`config.mk`:
```
export PLATFORM = ihp-sg13g2
export DESIGN_NAME = imem_program_writer
export DESIGN_NICKNAME = d
export VERILOG_FILES = /design/src/rtl/package_param.sv /design/src/rtl/inst_encoder.sv /design/src/rtl/imem_program_writer.sv
export SDC_FILE = /design/constraint.sdc
export NUM_CORES = 1
export LEC_CHECK = 0
export ABC_CLOCK_PERIOD_IN_PS = 1550
export BUFFER_PORTS_ARGS = -buffer_cell sg13g2_buf_2
export CAP_MARGIN = 40
export CORE_UTILIZATION = 53
export CTS_CLUSTER_SIZE = 5
export DETAILED_ROUTE_END_ITERATION = 8
export PLACE_DENSITY = 0.88
export SYNTH_ARGS = -nofsm -noshare
export SYNTH_HDL_FRONTEND = slang
export SYNTH_SLANG_ARGS = --single-unit
```
`constraint.sdc`:
```
create_clock -name i_clk -period 1.55 [get_ports i_clk]
set_input_delay 0.155 -clock i_clk [delete_from_list [all_inputs] [get_ports i_clk]]
set_output_delay 0.155 -clock i_clk [all_outputs]
set_load 0.01 [all_outputs]
```
`src/rtl/package_param.sv`:
```
// rtl/package_param.sv - op classes and RV32I opcodes shared by the writer and the control unit
package package_param;

  typedef enum logic [3:0] {
    OP_R  = 4'd0,
    OP_I  = 4'd1,
    OP_IL = 4'd2,
    OP_S  = 4'd3,
    OP_B  = 4'd4,
    OP_IJ = 4'd5,
    OP_II = 4'd6,
    OP_U1 = 4'd7,
    OP_U2 = 4'd8
  } op_class_e;

  localparam logic [6:0] RTYPE  = 7'b0110011;
  localparam logic [6:0] ITYPE  = 7'b0010011;
  localparam logic [6:0] ILTYPE = 7'b0000011;
  localparam logic [6:0] STYPE  = 7'b0100011;
  localparam logic [6:0] BTYPE  = 7'b1100011;
  localparam logic [6:0] IJTYPE = 7'b1101111;
  localparam logic [6:0] IITYPE = 7'b1100111;
  localparam logic [6:0] U1TYPE = 7'b0110111;
  localparam logic [6:0] U2TYPE = 7'b0010111;

  typedef enum logic [1:0] {
    S_IDLE = 2'd0,
    S_RUN  = 2'd1,
    S_DONE = 2'd2,
    S_ERR  = 2'd3
  } wr_state_e;

endpackage

```
`src/rtl/inst_encoder.sv`:
```
// rtl/inst_encoder.sv - combinational RV32I field-to-word encoder with illegal-bundle flag
module inst_encoder
  import package_param::*;
(
  input  logic [3:0]  op_class,
  input  logic [2:0]  funct3,
  input  logic [6:0]  funct7,
  input  logic [4:0]  rd,
  input  logic [4:0]  rs1,
  input  logic [4:0]  rs2,
  input  logic [31:0] imm,
  output logic [31:0] word,
  output logic        illegal
);

  always_comb begin
    word    = '0;
    illegal = 1'b0;
    case (op_class)
      OP_R:  word = {funct7, rs2, rs1, funct3, rd, RTYPE};
      OP_I: begin
        // slli/srli/srai carry funct7 in the upper immediate bits
        if (funct3 == 3'b001 || funct3 == 3'b101)
          word = {funct7, imm[4:0], rs1, funct3, rd, ITYPE};
        else
          word = {imm[11:0], rs1, funct3, rd, ITYPE};
      end
      OP_IL: word = {imm[11:0], rs1, funct3, rd, ILTYPE};
      OP_S:  word = {imm[11:5], rs2, rs1, funct3, imm[4:0], STYPE};
      OP_B: begin
        word    = {imm[12], imm[10:5], rs2, rs1, funct3, imm[4:1], imm[11], BTYPE};
        illegal = (funct3 == 3'b010) || (funct3 == 3'b011) || imm[0];
      end
      OP_IJ: begin
        word    = {imm[20], imm[10:1], imm[11], imm[19:12], rd, IJTYPE};
        illegal = imm[0];
      end
      OP_II: word = {imm[11:0], rs1, 3'b000, rd, IITYPE};
      OP_U1: word = {imm[31:12], rd, U1TYPE};
      OP_U2: word = {imm[31:12], rd, U2TYPE};
      default: illegal = 1'b1;
    endcase
  end

endmodule

```
`src/rtl/imem_program_writer.sv`:
```
// rtl/imem_program_writer.sv - session FSM that encodes accepted bundles and writes them to consecutive imem words
module imem_program_writer
  import package_param::*;
#(
  parameter int ADDR_W    = 11,
  parameter int BASE_ADDR = 0
) (
  input  logic              i_clk,
  input  logic              i_rst_n,
  input  logic              i_start,
  input  logic              i_valid,
  output logic              o_ready,
  input  logic [3:0]        i_op_class,
  input  logic [2:0]        i_funct3,
  input  logic [6:0]        i_funct7,
  input  logic [4:0]        i_rd,
  input  logic [4:0]        i_rs1,
  input  logic [4:0]        i_rs2,
  input  logic [31:0]       i_imm,
  input  logic              i_last,
  output logic              o_imem_wren,
  output logic [ADDR_W-1:0] o_imem_addr,
  output logic [31:0]       o_imem_wdata,
  output logic [ADDR_W:0]   o_count,
  output logic              o_busy,
  output logic              o_done,
  output logic              o_err
);

  wr_state_e         state;
  logic [ADDR_W-1:0] ptr;
  logic              full;
  logic [31:0]       enc_word;
  logic              enc_illegal;

  inst_encoder u_enc (
    .op_class (i_op_class),
    .funct3   (i_funct3),
    .funct7   (i_funct7),
    .rd       (i_rd),
    .rs1      (i_rs1),
    .rs2      (i_rs2),
    .imm      (i_imm),
    .word     (enc_word),
    .illegal  (enc_illegal)
  );

  assign o_ready = (state == S_RUN);
  assign o_busy  = (state == S_RUN) || (state == S_DONE);

  always_ff @(posedge i_clk or negedge i_rst_n) begin
    if (!i_rst_n) begin
      state        <= S_IDLE;
      ptr          <= ADDR_W'(BASE_ADDR);
      full         <= 1'b0;
      o_count      <= '0;
      o_imem_wren  <= 1'b0;
      o_imem_addr  <= '0;
      o_imem_wdata <= '0;
      o_done       <= 1'b0;
      o_err        <= 1'b0;
    end else begin
      o_imem_wren <= 1'b0;
      o_done      <= 1'b0;
      if (i_start) begin
        state   <= S_RUN;
        ptr     <= ADDR_W'(BASE_ADDR);
        full    <= 1'b0;
        o_count <= '0;
        o_err   <= 1'b0;
      end else begin
        case (state)
          S_RUN: begin
            if (i_valid) begin
              // full means the top address is already written; refuse rather than wrap
              if (enc_illegal || full) begin
                o_err <= 1'b1;
                state <= S_ERR;
              end else begin
                o_imem_wren  <= 1'b1;
                o_imem_addr  <= ptr;
                o_imem_wdata <= enc_word;
                ptr          <= ptr + 1'b1;
                o_count      <= o_count + 1'b1;
                if (ptr == '1) full <= 1'b1;
                if (i_last) begin
                  o_done <= 1'b1;
                  state  <= S_DONE;
                end
              end
            end
          end
          S_DONE:  state <= S_IDLE;
          default: ;
        endcase
      end
    end
  end

endmodule

```
# Yosys cells after proc, flatten, opt, wreduce, memory -nomap -nowiden
# Cells that the tools add are included.
totals:
  ff_bits: 72
  latchBits: 0
  ram_bits: 0
  rom_bits: 0
  inputBits: 66
  output_inout_bits: 60
  mem_count: 0
op_classes:
  add_sub_neg: 2
  mul: 0
  div: 0
  magnitude_cmp: 0
  n_eq_ne: 18
  shifts: 0
  muxes: 34
  bitwise_logic: 2
  n_reduce_logical: 17
op_table:
  columns: ["cell", "n"]
  rows:
  - ["one-hot mux 32 bit (9 select lines)", 1]
  - ["2-to-1 mux 12 bit", 4]
  - ["2-to-1 mux 11 bit", 4]
  - ["2-to-1 mux 32 bit", 1]
  - ["2-to-1 mux 1 bit", 18]
  - ["equality test 4 x 3 -> 1 bit (second input constant)", 4]
  - ["adder 12 x 1 -> 12 bit (second input constant)", 1]
  - ["adder 11 x 1 -> 11 bit (second input constant)", 1]
  - ["equality test 11 bit (second input constant)", 1]
  - ["AND reduction 3 bit", 3]
  - ["equality test 4 x 2 -> 1 bit (second input constant)", 2]
  - ["2-to-1 mux 2 bit", 4]
  - ["AND reduction 4 bit", 2]
  - ["nonzero test 2 bit", 4]
  - ["OR reduction 7 bit", 1]
  - ["equality test 3 x 2 -> 1 bit (second input constant)", 2]
  - ["logical OR 1 bit", 5]
  - ["equality test 4 x 1 -> 1 bit (second input constant)", 1]
  - ["equality test 4 bit (second input constant)", 1]
  - ["logical NOT 4 bit", 1]
  - ["!= test 4 x 2 -> 1 bit (second input constant)", 1]
  - ["one-hot mux 2 bit (2 select lines)", 1]
  - ["equality test 3 x 1 -> 1 bit (second input constant)", 1]
  - ["equality test 3 bit (second input constant)", 1]
  - ["7 further kinds", 8]

# Logic depth before layout (Yosys ltp)
# Gate-level depths: netlist of run 1.
logic_depth:
  depth_word: 9
  mapped_depth: 9

# Modules after synthesis
# Synthesis of run 1 repeated with hierarchy kept, for this count alone.
unflattened:
  hier_cells: 420
  area_unflattened_um2: 7523.4
by_module_without_submodules:
  columns: ["mod", "n_inst", "cells_per_inst", "area_per_inst_um2"]
  rows:
  - ["imem_program_writer", 1, 242, 5719.0]
  - ["inst_encoder", 1, 178, 1804.4]

# Worst setup path before layout of run 1
# OpenSTA, ideal clock, no wires.
synth_path:
  path_kind: "register -> register"
  from: "reg state[0]"
  to: "reg o_imem_wdata[4]"
  setup_time_ns: 0.122
  arrival_ns: 1.167
  t_required_ns: 1.428
  path_slack_ns: 0.262
  path_stages_with_launch: 9
  n_path_buf: 2
  cell_sequence: "dfrbpq_1 nor2b_1 nand4_1 a221oi_1 buf_4 nand2_2 inv_8 buf_8 mux2_1"
synth_via:
  elab_chain_cells: 2
synth_lines:
  columns: ["item", "line", "rtl"]
  rows:
  - ["start, declared", "imem_program_writer.sv:30", "wr_state_e state;"]
  - ["start signal, assigned", "imem_program_writer.sv:53", "state <= S_IDLE;"]
  - ["start signal, assigned", "imem_program_writer.sv:66", "state <= S_RUN;"]
  - ["start signal, assigned", "imem_program_writer.sv:78", "state <= S_ERR;"]
  - ["equality test 2 x 1 -> 1 bit", null, null]
  - ["via o_ready", "imem_program_writer.sv:12", "output logic o_ready,"]
  - ["AND reduction 4 bit (no line)", null, null]
  - ["end signal, assigned", "imem_program_writer.sv:82", "o_imem_wdata <= enc_word;"]
  - ["end, declared", "imem_program_writer.sv:23", "output logic [31:0] o_imem_wdata,"]
# The timed path passes the listed nets, and every way through them passes these cells.
# A chain may end at the register's enable or synchronous reset.

# Final worst setup path of run 1
layout_path:
  from: "reg state[1]"
  to: "reg o_imem_wdata[19]"
layout_via:
  elab_chain_cells: 2
layout_lines:
  columns: ["item", "line", "rtl"]
  rows:
  - ["equality test 2 x 1 -> 1 bit", "imem_program_writer.sv:72", "case (state)"]
  - ["AND reduction 4 bit (no line)", null, null]
# No other way between the ends.

==> flow_summary.yaml, run 1 <==
yosys:
  ys_warn_count: 1
  synth_area_sq_um: 7176
  ys_ff_latch: 71
  synthFlopType: "dfrbpq_1"
  synthDominantAreaCellType: "dfrbpq_1"
  synth_seq_area_share_pct: 48.48
  syn_inst: 422
  syn_nets: 488
  synth.most_common_cell: "dfrbpq_1"
  synth_area_leaders: "dfrbpq_1, mux2_1, a21oi_1, nand3_1, a21o_1"
  synthTopCellsByCount: "dfrbpq_1, a21oi_1, nand3_1, mux2_1, inv_1"
  synth_area_per_cell_sq_um: 17.00
  synth_cell_type_count: 31
  yosysTopAreaCellShare_pct: 48.48
cts:
  cts_tree: "built"
  ctsHoldBuffers: 2
  clockBufferDepth: 2
  clock-sinks: 71
  cts-buffers-inserted: 17
  cts.htree.levels: 4
  clkTransAtPathRegs_ns: 0.03
  worstSkewPairLatency_ns: 0.33
  cts_setup_buffers: 0
  cts_root_buf: "buf_4"
  cts_resized: 0
timing:
  fin_setup_tns_ns: 0
  finalHoldViolCount: 0
  max_freq_mhz: 768.0
  maxSlewViolCount: 0
  fanout_violations: 1
  setup_viol: 0
  fin_ws_ns: 0.2479
  min_period_over_period_pct: 84.01
  worst_pin_slew_ns: 0.3021
  clock_skew_ns: 0.003965
  fin_crit_ns: 1.302
  rsz0062_at_grt: "false"
  slew_headroom_pct: 87.95
route:
  route.metal3.wl_microns: 6664
  post_drt_wl_per_cell_microns: 27.08
  vias: 3671
  wl_metal2_microns: 8539
  top_layer: "Metal5"
  ant_nets: 0
  first_iter_violations: 230
  via_per_inst: 6.243
  dr.pass1.iters: 4
  wirelength_microns: 15930
  wl_metal4_microns: 691
  drc_errors: 0
grt:
  track_usage_pct: 9.412
  grt_max_degree: 17
  grt_pass1_wl_microns: 24960
  globalRoute.totalOverflow: 0
  antenna_found_initial: 0
  grt_pass1_vias: 3741
pwr:
  ir_worst_vdd_mv: 6.305
  p_leak_nw: 332.7
  power_mw: 4.841
  power.density_nw_per_um2: 552.2
worst_setup_path:
  cp-end-kind: "flop"
  cp.arrival_ns: 1.51
  cp_max_fo: 8
  path_class: "reg2reg"
  critPathLaunchType: "flop"
  critPathRequiredTime_ns: 1.76
flow_run:
  maxCapViolCount: 0
floorplanning:
  rows: 30
  die_w_microns: 151.4
  dieArea_sq_um: 22910
  tap_cells: 0
  start_util_pct: 54.70
  ios: 126
  dieHeight_microns: 151.4
  core_area_sq_um: 13120
outcome:
  status: "finished with violations"
  violations: "fanout limit"
final_layout:
  fill_cells: 619
  postLayoutCoreUtil_pct: 66.82
  drive_above_1_share_pct: 25.68
  syn2layout_area_growth_pct: 22.15
  n_antenna_cell: 0
  nNetsFinal: 647
placed_design:
  io_buffer_count: 125
  preCtsSetupSlack_ns: 0.1614
  dpl.hpwl_microns: 12940
  gp_congestion: 0.5875
min_path:
  hold_class: "in2reg"
==> flip-flops by register name, summed over array words and instances, names as in the netlist <==
register and flops:
o_imem_addr 11, o_imem_wdata 31, ptr 11, o_err 1
o_done 1, o_imem_wren 1, state 2, full 1
o_count 12
==> layout make-up <==
class	count	area [sq um]	share of cell area (%)
clock inverter	9	48.99	0.5589
multi-input combinational	288	3139	35.81
inverter	25	148.8	1.697
sequential	71	3478	39.68
clock buffer	17	391.9	4.471
timing repair buffer	178	1559	17.78
==> power by group <==
part | switching [mW] | internal [mW] | total [mW]
Clock | 0.499 | 0.794 | 1.29
Sequential | 0.0919 | 2.78 | 2.87
Combinational | 0.347 | 0.326 | 0.672
Total | 0.938 | 3.90 | 4.84
==> per-stage QoR <==
stage          hold WS (ns)  std cells  cell area, sq um
6_report            0.03979        588              8765
5_1_grt             0.01983        588              8765
4_1_cts             0.02668        588              8765
3_5_place_dp         0.2758        560              8292
3_3_place_gp         0.2712        560              8292
2_1_floorplan        0.2415        422              7176
==> path summary, 6_finish.rpt <==
path                       depth (start not counted)                           end  slack, ns                          from
max reg2reg                                        8  o_imem_wdata[19]$_DFFE_PN0P_       0.25          state[1]$_DFFE_PN0P_
min in group asynchronous                          1   o_imem_wdata[4]$_DFFE_PN0P_       0.06                       i_rst_n
min reg2reg                                        2  o_imem_wdata[10]$_DFFE_PN0P_       0.28  o_imem_wdata[10]$_DFFE_PN0P_
max                                                8  o_imem_wdata[19]$_DFFE_PN0P_       0.25          state[1]$_DFFE_PN0P_
min                                                3  o_imem_wdata[18]$_DFFE_PN0P_       0.04                     i_imm[18]
max in group asynchronous                          3    o_imem_addr[7]$_DFFE_PN0P_       0.94                       i_rst_n
==> placed cells by master, fill, tap and decap left out <==
master | Yosys | final
buf_2 | 9 | 129
dfrbpq_1 | 71 | 71
a21oi_1 | 56 | 56
buf_1 | 22 | 45
nand3_1 | 40 | 40
mux2_1 | 36 | 36
inv_1 | 24 | 33
a21o_1 | 21 | 21
a22oi_1 | 19 | 19
o21ai_1 | 17 | 17
nor2b_1 | 16 | 16
buf_8 | 4 | 16
nand2b_1 | 14 | 14
and2_1 | 14 | 14
nor2_1 | 13 | 13
and3_1 | 8 | 8
nand4_1 | 7 | 7
nand2_1 | 5 | 5
and4_1 | 5 | 5
a221oi_1 | 3 | 3
nor3_1 | 3 | 3
buf_4 | 2 | 3
or2_1 | 2 | 2
xnor2_1 | 2 | 2
nor4_1 | 2 | 2
nand3b_1 | 2 | 2
dlygate4sd3_1 | 0 | 2
nand2_2 | 1 | 1
inv_8 | 1 | 1
xor2_1 | 1 | 1
nor3_2 | 1 | 1
==> metal layers <==
metal   up-vias  track usage (%)
Metal1     1870                -
Metal3      121            14.01
Metal4        2           0.2366
Metal2     1678            24.74
Metal5        -                0
==> logic make-up after synthesis <==
kind of cell | synth area share [%]
XOR/XNOR | 0.6069
AO/OA/AOI/OAI | 16.43
buffers and inverters | 7.788
flip-flops | 48.48
AND/OR/NAND/NOR | 17.60
multiplexers | 9.103
==> worst max-delay path, stage by stage (launching register included) <==
cell      delay, ns
dfrbpq_1       0.22
nor2b_1        0.10
nand4_1        0.12
a221oi_1       0.16
nand2_2        0.19
inv_8          0.07
buf_4          0.12
buf_2          0.12
a21oi_1        0.08
Note: power is estimated with default switching activity, not from simulation.
==> inputs of run 2 (changes only) <==
--- a/config.mk
+++ b/config.mk
@@ -5,10 +5,11 @@
 export SDC_FILE = /design/constraint.sdc
 export NUM_CORES = 1
 export LEC_CHECK = 0
-export ABC_CLOCK_PERIOD_IN_PS = 1550
+export ABC_AREA = 1
+export ABC_CLOCK_PERIOD_IN_PS = 1200
 export BUFFER_PORTS_ARGS = -buffer_cell sg13g2_buf_2
 export CAP_MARGIN = 40
-export CORE_UTILIZATION = 53
+export CORE_UTILIZATION = 52
 export CTS_CLUSTER_SIZE = 5
 export DETAILED_ROUTE_END_ITERATION = 8
 export PLACE_DENSITY = 0.88
==> constraint.sdc (replaced) <==
create_clock -name i_clk -period 1.2 [get_ports i_clk]
set_input_delay 0.12 -clock i_clk [delete_from_list [all_inputs] [get_ports i_clk]]
set_output_delay 0.12 -clock i_clk [all_outputs]
set_load 0.01 [all_outputs]
==> run 2 against run 1 <==
Against the previous run: non-clock buffer count grew 46; the flow still finishes with violations (fanout limit); largest power group unchanged; sequential share of layout area shrank 1.3 points; flip-flop and latch count is the same.
==> flow_summary.yaml, run 2 <==
outcome:
  status: "finished with violations"
  violations: "fanout limit"
yosys:
  ys_warn_count: 1
  ys_ff_latch: 71
  yosysTopAreaCellShare_pct: 53.34
  synthFlopType: "dfrbpq_1"
  synth_area_leaders: "dfrbpq_1, a21oi_1, nor2_1, nand2_1, inv_1"
  synth_cell_type_count: 26
  synth_area_sq_um: 6521
  synth_area_per_cell_sq_um: 15.42
  syn_inst: 423
  synthTopCellsByCount: "dfrbpq_1, nor2_1, a21oi_1, nand2_1, inv_1"
  synthDominantAreaCellType: "dfrbpq_1"
  synth.most_common_cell: "dfrbpq_1"
  synth_seq_area_share_pct: 53.34
  syn_nets: 489
final_layout:
  n_antenna_cell: 0
  largest-register: "o_imem_wdata"
  final_common_cell: "buf_2"
  drive_above_1_share_pct: 32.37
  nNetsFinal: 717
  reg.largest.list: "o_imem_wdata: 31 flops, o_count: 12 flops"
  largest_reg_flops: 31
  stdcell_count: 658
  fill_cells: 529
  regArea_sq_um: 3485
  mostFrequentLayoutCells: "buf_2, buf_1, dfrbpq_1, inv_1"
  multiInputGateArea_sq_um: 2633
  syn2layout_area_growth_pct: 39.20
worst_setup_path:
  regToRegSetupSlack_ns: 0.04
  cp-end-kind: "flop"
  critPathLaunchType: "flop"
  cp_max_fo: 6
  startpoint: "state[0]$_DFFE_PN0P_"
  r2r-start: "state[0]$_DFFE_PN0P_"
  path_class: "reg2reg"
  cp.arrival_ns: 1.38
  critPathRequiredTime_ns: 1.42
floorplanning:
  start_util_pct: 53.42
  die_w_microns: 147.0
  dieHeight_microns: 147.0
  dieArea_sq_um: 21600
  rows: 29
  core_area_sq_um: 12210
  tap_cells: 0
  ios: 126
timing:
  fin_ws_ns: 0.03834
  finalHoldViolCount: 0
  fin_setup_tns_ns: 0
  rsz0062_at_grt: "true"
  setup_viol: 0
  min_period_over_period_pct: 96.80
  worst_pin_slew_ns: 0.2902
  slew_headroom_pct: 88.43
  fanout_violations: 1
  maxSlewViolCount: 0
  clock_skew_ns: 0.005113
  max_freq_mhz: 860.8
  fin_crit_ns: 1.162
pwr:
  ir_worst_vdd_mv: 14.07
  power.density_nw_per_um2: 786.0
  p_leak_nw: 270.0
grt:
  track_usage_pct: 9.716
  globalRoute.totalOverflow: 0
  antenna_found_initial: 0
  grt_pass1_wl_microns: 23720
  grt_max_degree: 17
  grt_pass1_vias: 3657
flow_run:
  maxCapViolCount: 0
route:
  via_per_inst: 5.596
  drc_errors: 0
  ant_nets: 0
  vias: 3682
  wirelength_microns: 15650
  first_iter_violations: 255
  post_drt_wl_per_cell_microns: 23.78
  dr.pass1.iters: 4
cts:
  cts.htree.levels: 4
  clock-sinks: 71
  clockBufferDepth: 2
  cts_tree: "built"
  worstSkewPairLatency_ns: 0.33
  cts-buffers-inserted: 17
  cts_root_buf: "buf_4"
  clkTransAtPathRegs_ns: 0.03
placed_design:
  place_inst: 621
  gp_congestion: 0.5846
  dpl.hpwl_microns: 12420
  preCtsSetupSlack_ns: -0.1348
  io_buffer_count: 125
min_path:
  min-delay-start: "i_imm[15]"
  hold_class: "in2reg"
[run 2: changes by cell type after synthesis, sizes merged, moves of 9 or more]
cell and delta:
nor3 +10, mux2 -25, nand2 +54, nand2b -9
and2 -10, a21o -21, buf -23, inv +27
nor2 +58, nand3 -32
[run 2: power by group]
group	switching [mW]	internal [mW]	total [mW]
clock	0.647	1.03	1.67
combinational	0.674	0.662	1.34
sequential	0.190	3.94	4.13
[run 2: area by class of cell]
type	instances	area share (%)
repair buffers	224	24.49
multi-input cells	285	29.00
clock inverters	9	0.5397
flip-flops and latches	71	38.40
inverters	52	3.258
clock buffers	17	4.317
[run 2: kinds of logic (layout without fill, tap and decap cells)]
family | count (synthesis) | after routing | share of synthesized area [%]
and+or+nand+nor | 178 | 178 | 21.73
AOI/OAI and AO/OA | 95 | 95 | 13.71
DFF | 71 | 71 | 53.34
buffers and inverters | 67 | 302 | 7.931
muxes | 11 | 11 | 3.061
xor gates and xnor gates | 1 | 1 | 0.2226
[run 2: timing repair]
item,in CTS,in global routing
endpoints found under the hold margin,1,2
gates resized for setup,6,43
pin swaps,2,7
setup buffers,1,7
hold buffers,1,2
endpoints found under the setup margin,44,64
[run 2: per-stage QoR]
step           hold WS (ns)  util [%]  area [sq um]  total power, mW
6_report           0.008628     74.36          9077            7.135
5_1_grt           -0.006640     74.36          9077            7.446
4_1_cts            0.004863     71.60          8740            7.097
3_5_place_dp         0.2768     67.64          8257            5.423
3_3_place_gp         0.2736     67.64          8257            5.366
2_1_floorplan        0.2164         -          6521            4.648
[run 2: final timing paths]
path,end,cells after the start
min in group asynchronous,o_imem_wdata[10]$_DFFE_PN0P_,1
max,o_count[11]$_DFFE_PN0P_,12
min reg2reg,ptr[6]$_DFFE_PN0P_,2
min,o_imem_wdata[15]$_DFFE_PN0P_,3
max in group asynchronous,o_imem_addr[1]$_DFFE_PN0P_,3
max reg2reg,o_count[11]$_DFFE_PN0P_,12
[run 2: routing by layer]
metal,up-vias,track usage [%],wire length [microns],part of all wire [%]
Metal4,0,0.5127,739,4.7
Metal3,116,13.40,5934,38
Metal2,1658,26.64,8975,57
Metal5,-,0,0,0
Metal1,1908,-,-,-
[run 2: critical path, stage by stage, from the launching register on]
cell      delay [ns]
dfrbpq_2        0.20
inv_4           0.03
nor2_2          0.08
nand2_2         0.07
inv_2           0.04
nand3_1         0.11
buf_4           0.13
buf_4           0.08
nor2b_2         0.07
buf_2           0.09
nand3_1         0.06
nand2_1         0.05
nor2b_1         0.03
==> inputs of run 3 (changes only) <==
--- a/config.mk
+++ b/config.mk
@@ -5,11 +5,10 @@
 export SDC_FILE = /design/constraint.sdc
 export NUM_CORES = 1
 export LEC_CHECK = 0
-export ABC_AREA = 1
 export ABC_CLOCK_PERIOD_IN_PS = 1200
 export BUFFER_PORTS_ARGS = -buffer_cell sg13g2_buf_2
-export CAP_MARGIN = 40
-export CORE_UTILIZATION = 52
+export CAP_MARGIN = 20
+export CORE_UTILIZATION = 53
 export CTS_CLUSTER_SIZE = 5
 export DETAILED_ROUTE_END_ITERATION = 8
 export PLACE_DENSITY = 0.88
==> run 3 against run 2 <==
Against the previous run: the run ends with fanout limit, setup timing unresolved; clock skew shrank 0.0019 ns; maximum frequency fell by 7.8%; final cell count decreased by 4.1%; critical endpoint is now o_imem_addr[10]$_DFFE_PN0P_; sequential power fell by 10%; register-to-register slack got worse by 0.098 ns; worst setup slack worse by 0.098 ns; combinational power decreased by 26%; global-route usage shrank 0.070 points; routed wire length rose by 6.6%; largest cell class unchanged; via count is 4.0% higher; first-iteration DRC count up 10%.
==> flow_summary.yaml, run 3 (synthesis gave the netlist of run 1 again) <==
cts:
  cts.htree.levels: 4
  cts_tree: "built"
  cts_root_buf: "buf_4"
  clkTransAtPathRegs_ns: 0.03
  cts-buffers-inserted: 17
  clockBufferDepth: 2
  worstSkewPairLatency_ns: 0.33
  clock-sinks: 71
worst_setup_path:
  startpoint: "state[0]$_DFFE_PN0P_"
  critPathRequiredTime_ns: 1.41
  regToRegSetupSlack_ns: -0.06
  cp-end-kind: "flop"
  r2r-start: "state[0]$_DFFE_PN0P_"
  critPathCapture: "o_imem_addr[10]$_DFFE_PN0P_"
  cp_max_fo: 4
  critPathLaunchType: "flop"
  reg2regPathDepth: 8
  reg2reg_to: "o_imem_addr[10]$_DFFE_PN0P_"
  path_class: "reg2reg"
  cp.arrival_ns: 1.47
timing:
  rsz0062_at_grt: "true"
  slew_headroom_pct: 88.67
  maxSlewViolCount: 0
  hold_ws_ns: 0.02389
  fin_crit_ns: 1.260
  fin_ws_ns: -0.05961
  max_freq_mhz: 793.9
  worst_pin_slew_ns: 0.2841
  clock_skew_ns: 0.003238
  finalHoldViolCount: 0
  min_period_over_period_pct: 105.0
  fanout_violations: 1
  setup_viol: 37
placed_design:
  io_buffer_count: 125
  dpl.hpwl_microns: 13200
  placed_area_sq_um: 8620
  gp_congestion: 0.5746
floorplanning:
  die_w_microns: 151.4
  start_util_pct: 54.70
  ios: 126
  dieHeight_microns: 151.4
  tap_cells: 0
  dieArea_sq_um: 22910
  core_area_sq_um: 13120
  rows: 30
route:
  post_drt_wl_per_cell_microns: 26.44
  via_per_inst: 6.068
  ant_nets: 0
  vias: 3829
  dr.pass1.iters: 5
  first_iter_violations: 281
  drc_errors: 0
  wirelength_microns: 16680
pwr:
  ir_worst_vdd_mv: 9.696
  power.density_nw_per_um2: 673.4
  p_leak_nw: 307.8
final_layout:
  largest-register: "o_imem_wdata"
  n_antenna_cell: 0
  nNetsFinal: 690
  drive_above_1_share_pct: 29.16
  largest_reg_flops: 31
  design_area_sq_um: 9462
  mostFrequentLayoutCells: "buf_2, dfrbpq_1, buf_1, a21oi_1, nand3_1"
  syn2layout_area_growth_pct: 31.86
  final_common_cell: "buf_2"
  reg.largest.list: "o_imem_wdata: 31 flops, o_count: 12 flops"
  fill_cells: 566
grt:
  grt_max_degree: 17
  grt_pass1_wl_microns: 25600
  track_usage_pct: 9.646
  grt_pass1_vias: 3815
  antenna_found_initial: 0
  globalRoute.totalOverflow: 0
outcome:
  status: "finished with violations"
  violations: "fanout limit, setup timing"
min_path:
  hold_class: "in2reg"
flow_run:
  maxCapViolCount: 0
run 3: changes by cell type in the layout (fill, tap and decap cells not counted), sizes merged, moves of 21 or more:
cell | before | now
nand2 | 60 | 6
mux2 | 11 | 36
a21o | 0 | 21
inv | 61 | 34
nand3 | 8 | 40
nor2 | 71 | 13
run 3: timing repair:
item | CTS | global route
cloned | 0 | 0
setup buffers | 4 | 7
hold endpoints to repair | 4 | 3
pin swaps | 1 | 3
gates resized for setup | 11 | 16
hold buffers | 4 | 3
endpoints found under the setup margin | 46 | 60
run 3: layout make-up:
class | count | area, sq um | share of cell area (%)
inverter | 25 | 148.8 | 1.572
clock buffer | 17 | 391.9 | 4.142
multi-input combinational | 288 | 3179 | 33.60
sequential | 71 | 3480 | 36.78
timing repair buffer | 221 | 2214 | 23.39
clock inverter | 9 | 48.99 | 0.5177
run 3: worst max-delay path: stages (launching register included):
cell	delay (ns)
dfrbpq_2	0.19
nor2b_2	0.12
nand4_1	0.13
a221oi_1	0.12
buf_2	0.12
nand2_2	0.13
buf_1	0.12
buf_8	0.09
mux2_1	0.13
run 3: worst min-delay path by stage:
stage / from / cells after the start / slack, ns / end
floorplan: i_last / 1 / 0.21 / o_done$_DFF_PN0_
finish: i_rs1[1] / 3 / 0.02 / o_imem_wdata[16]$_DFFE_PN0P_
global placement: o_imem_wdata[14]$_DFFE_PN0P_ / 2 / 0.27 / o_imem_wdata[14]$_DFFE_PN0P_
detailed placement: o_imem_wdata[10]$_DFFE_PN0P_ / 2 / 0.28 / o_imem_wdata[10]$_DFFE_PN0P_
global route: i_rs1[4] / 3 / 0.001 / o_imem_wdata[19]$_DFFE_PN0P_
CTS: i_imm[16] / 3 / 0.00003 / o_imem_wdata[16]$_DFFE_PN0P_
run 3: per-stage QoR:
stage	TNS, ns	total power, mW	std cells	utilization, %	setup slack, ns
final	-0.8448	6.371	631	72.13	-0.05961
after global routing	-3.917	6.629	631	72.13	-0.1183
after CTS	-0.6836	6.356	621	70.55	-0.04061
after detailed placement	-4.642	4.657	587	65.71	-0.1147
after global placement	-0.9345	4.615	587	65.71	-0.03445
after floorplan	-0.1168	4.146	422	-	-0.01323
run 3: power by group:
part	total, mW	switching, mW	internal (mW)
clock network	1.68	0.650	1.03
logic	0.988	0.486	0.502
registers	3.71	0.112	3.59
total	6.37	1.25	5.12
run 3: per-layer routing:
layer	vias up	routed length (microns)	part of all wire (%)	global-route usage, %
Metal2	1733	9051	54	25.71
Metal5	-	6	0.036	0
Metal4	2	697	4.2	0
Metal3	132	6926	42	14.28
Metal1	1962	-	-	-
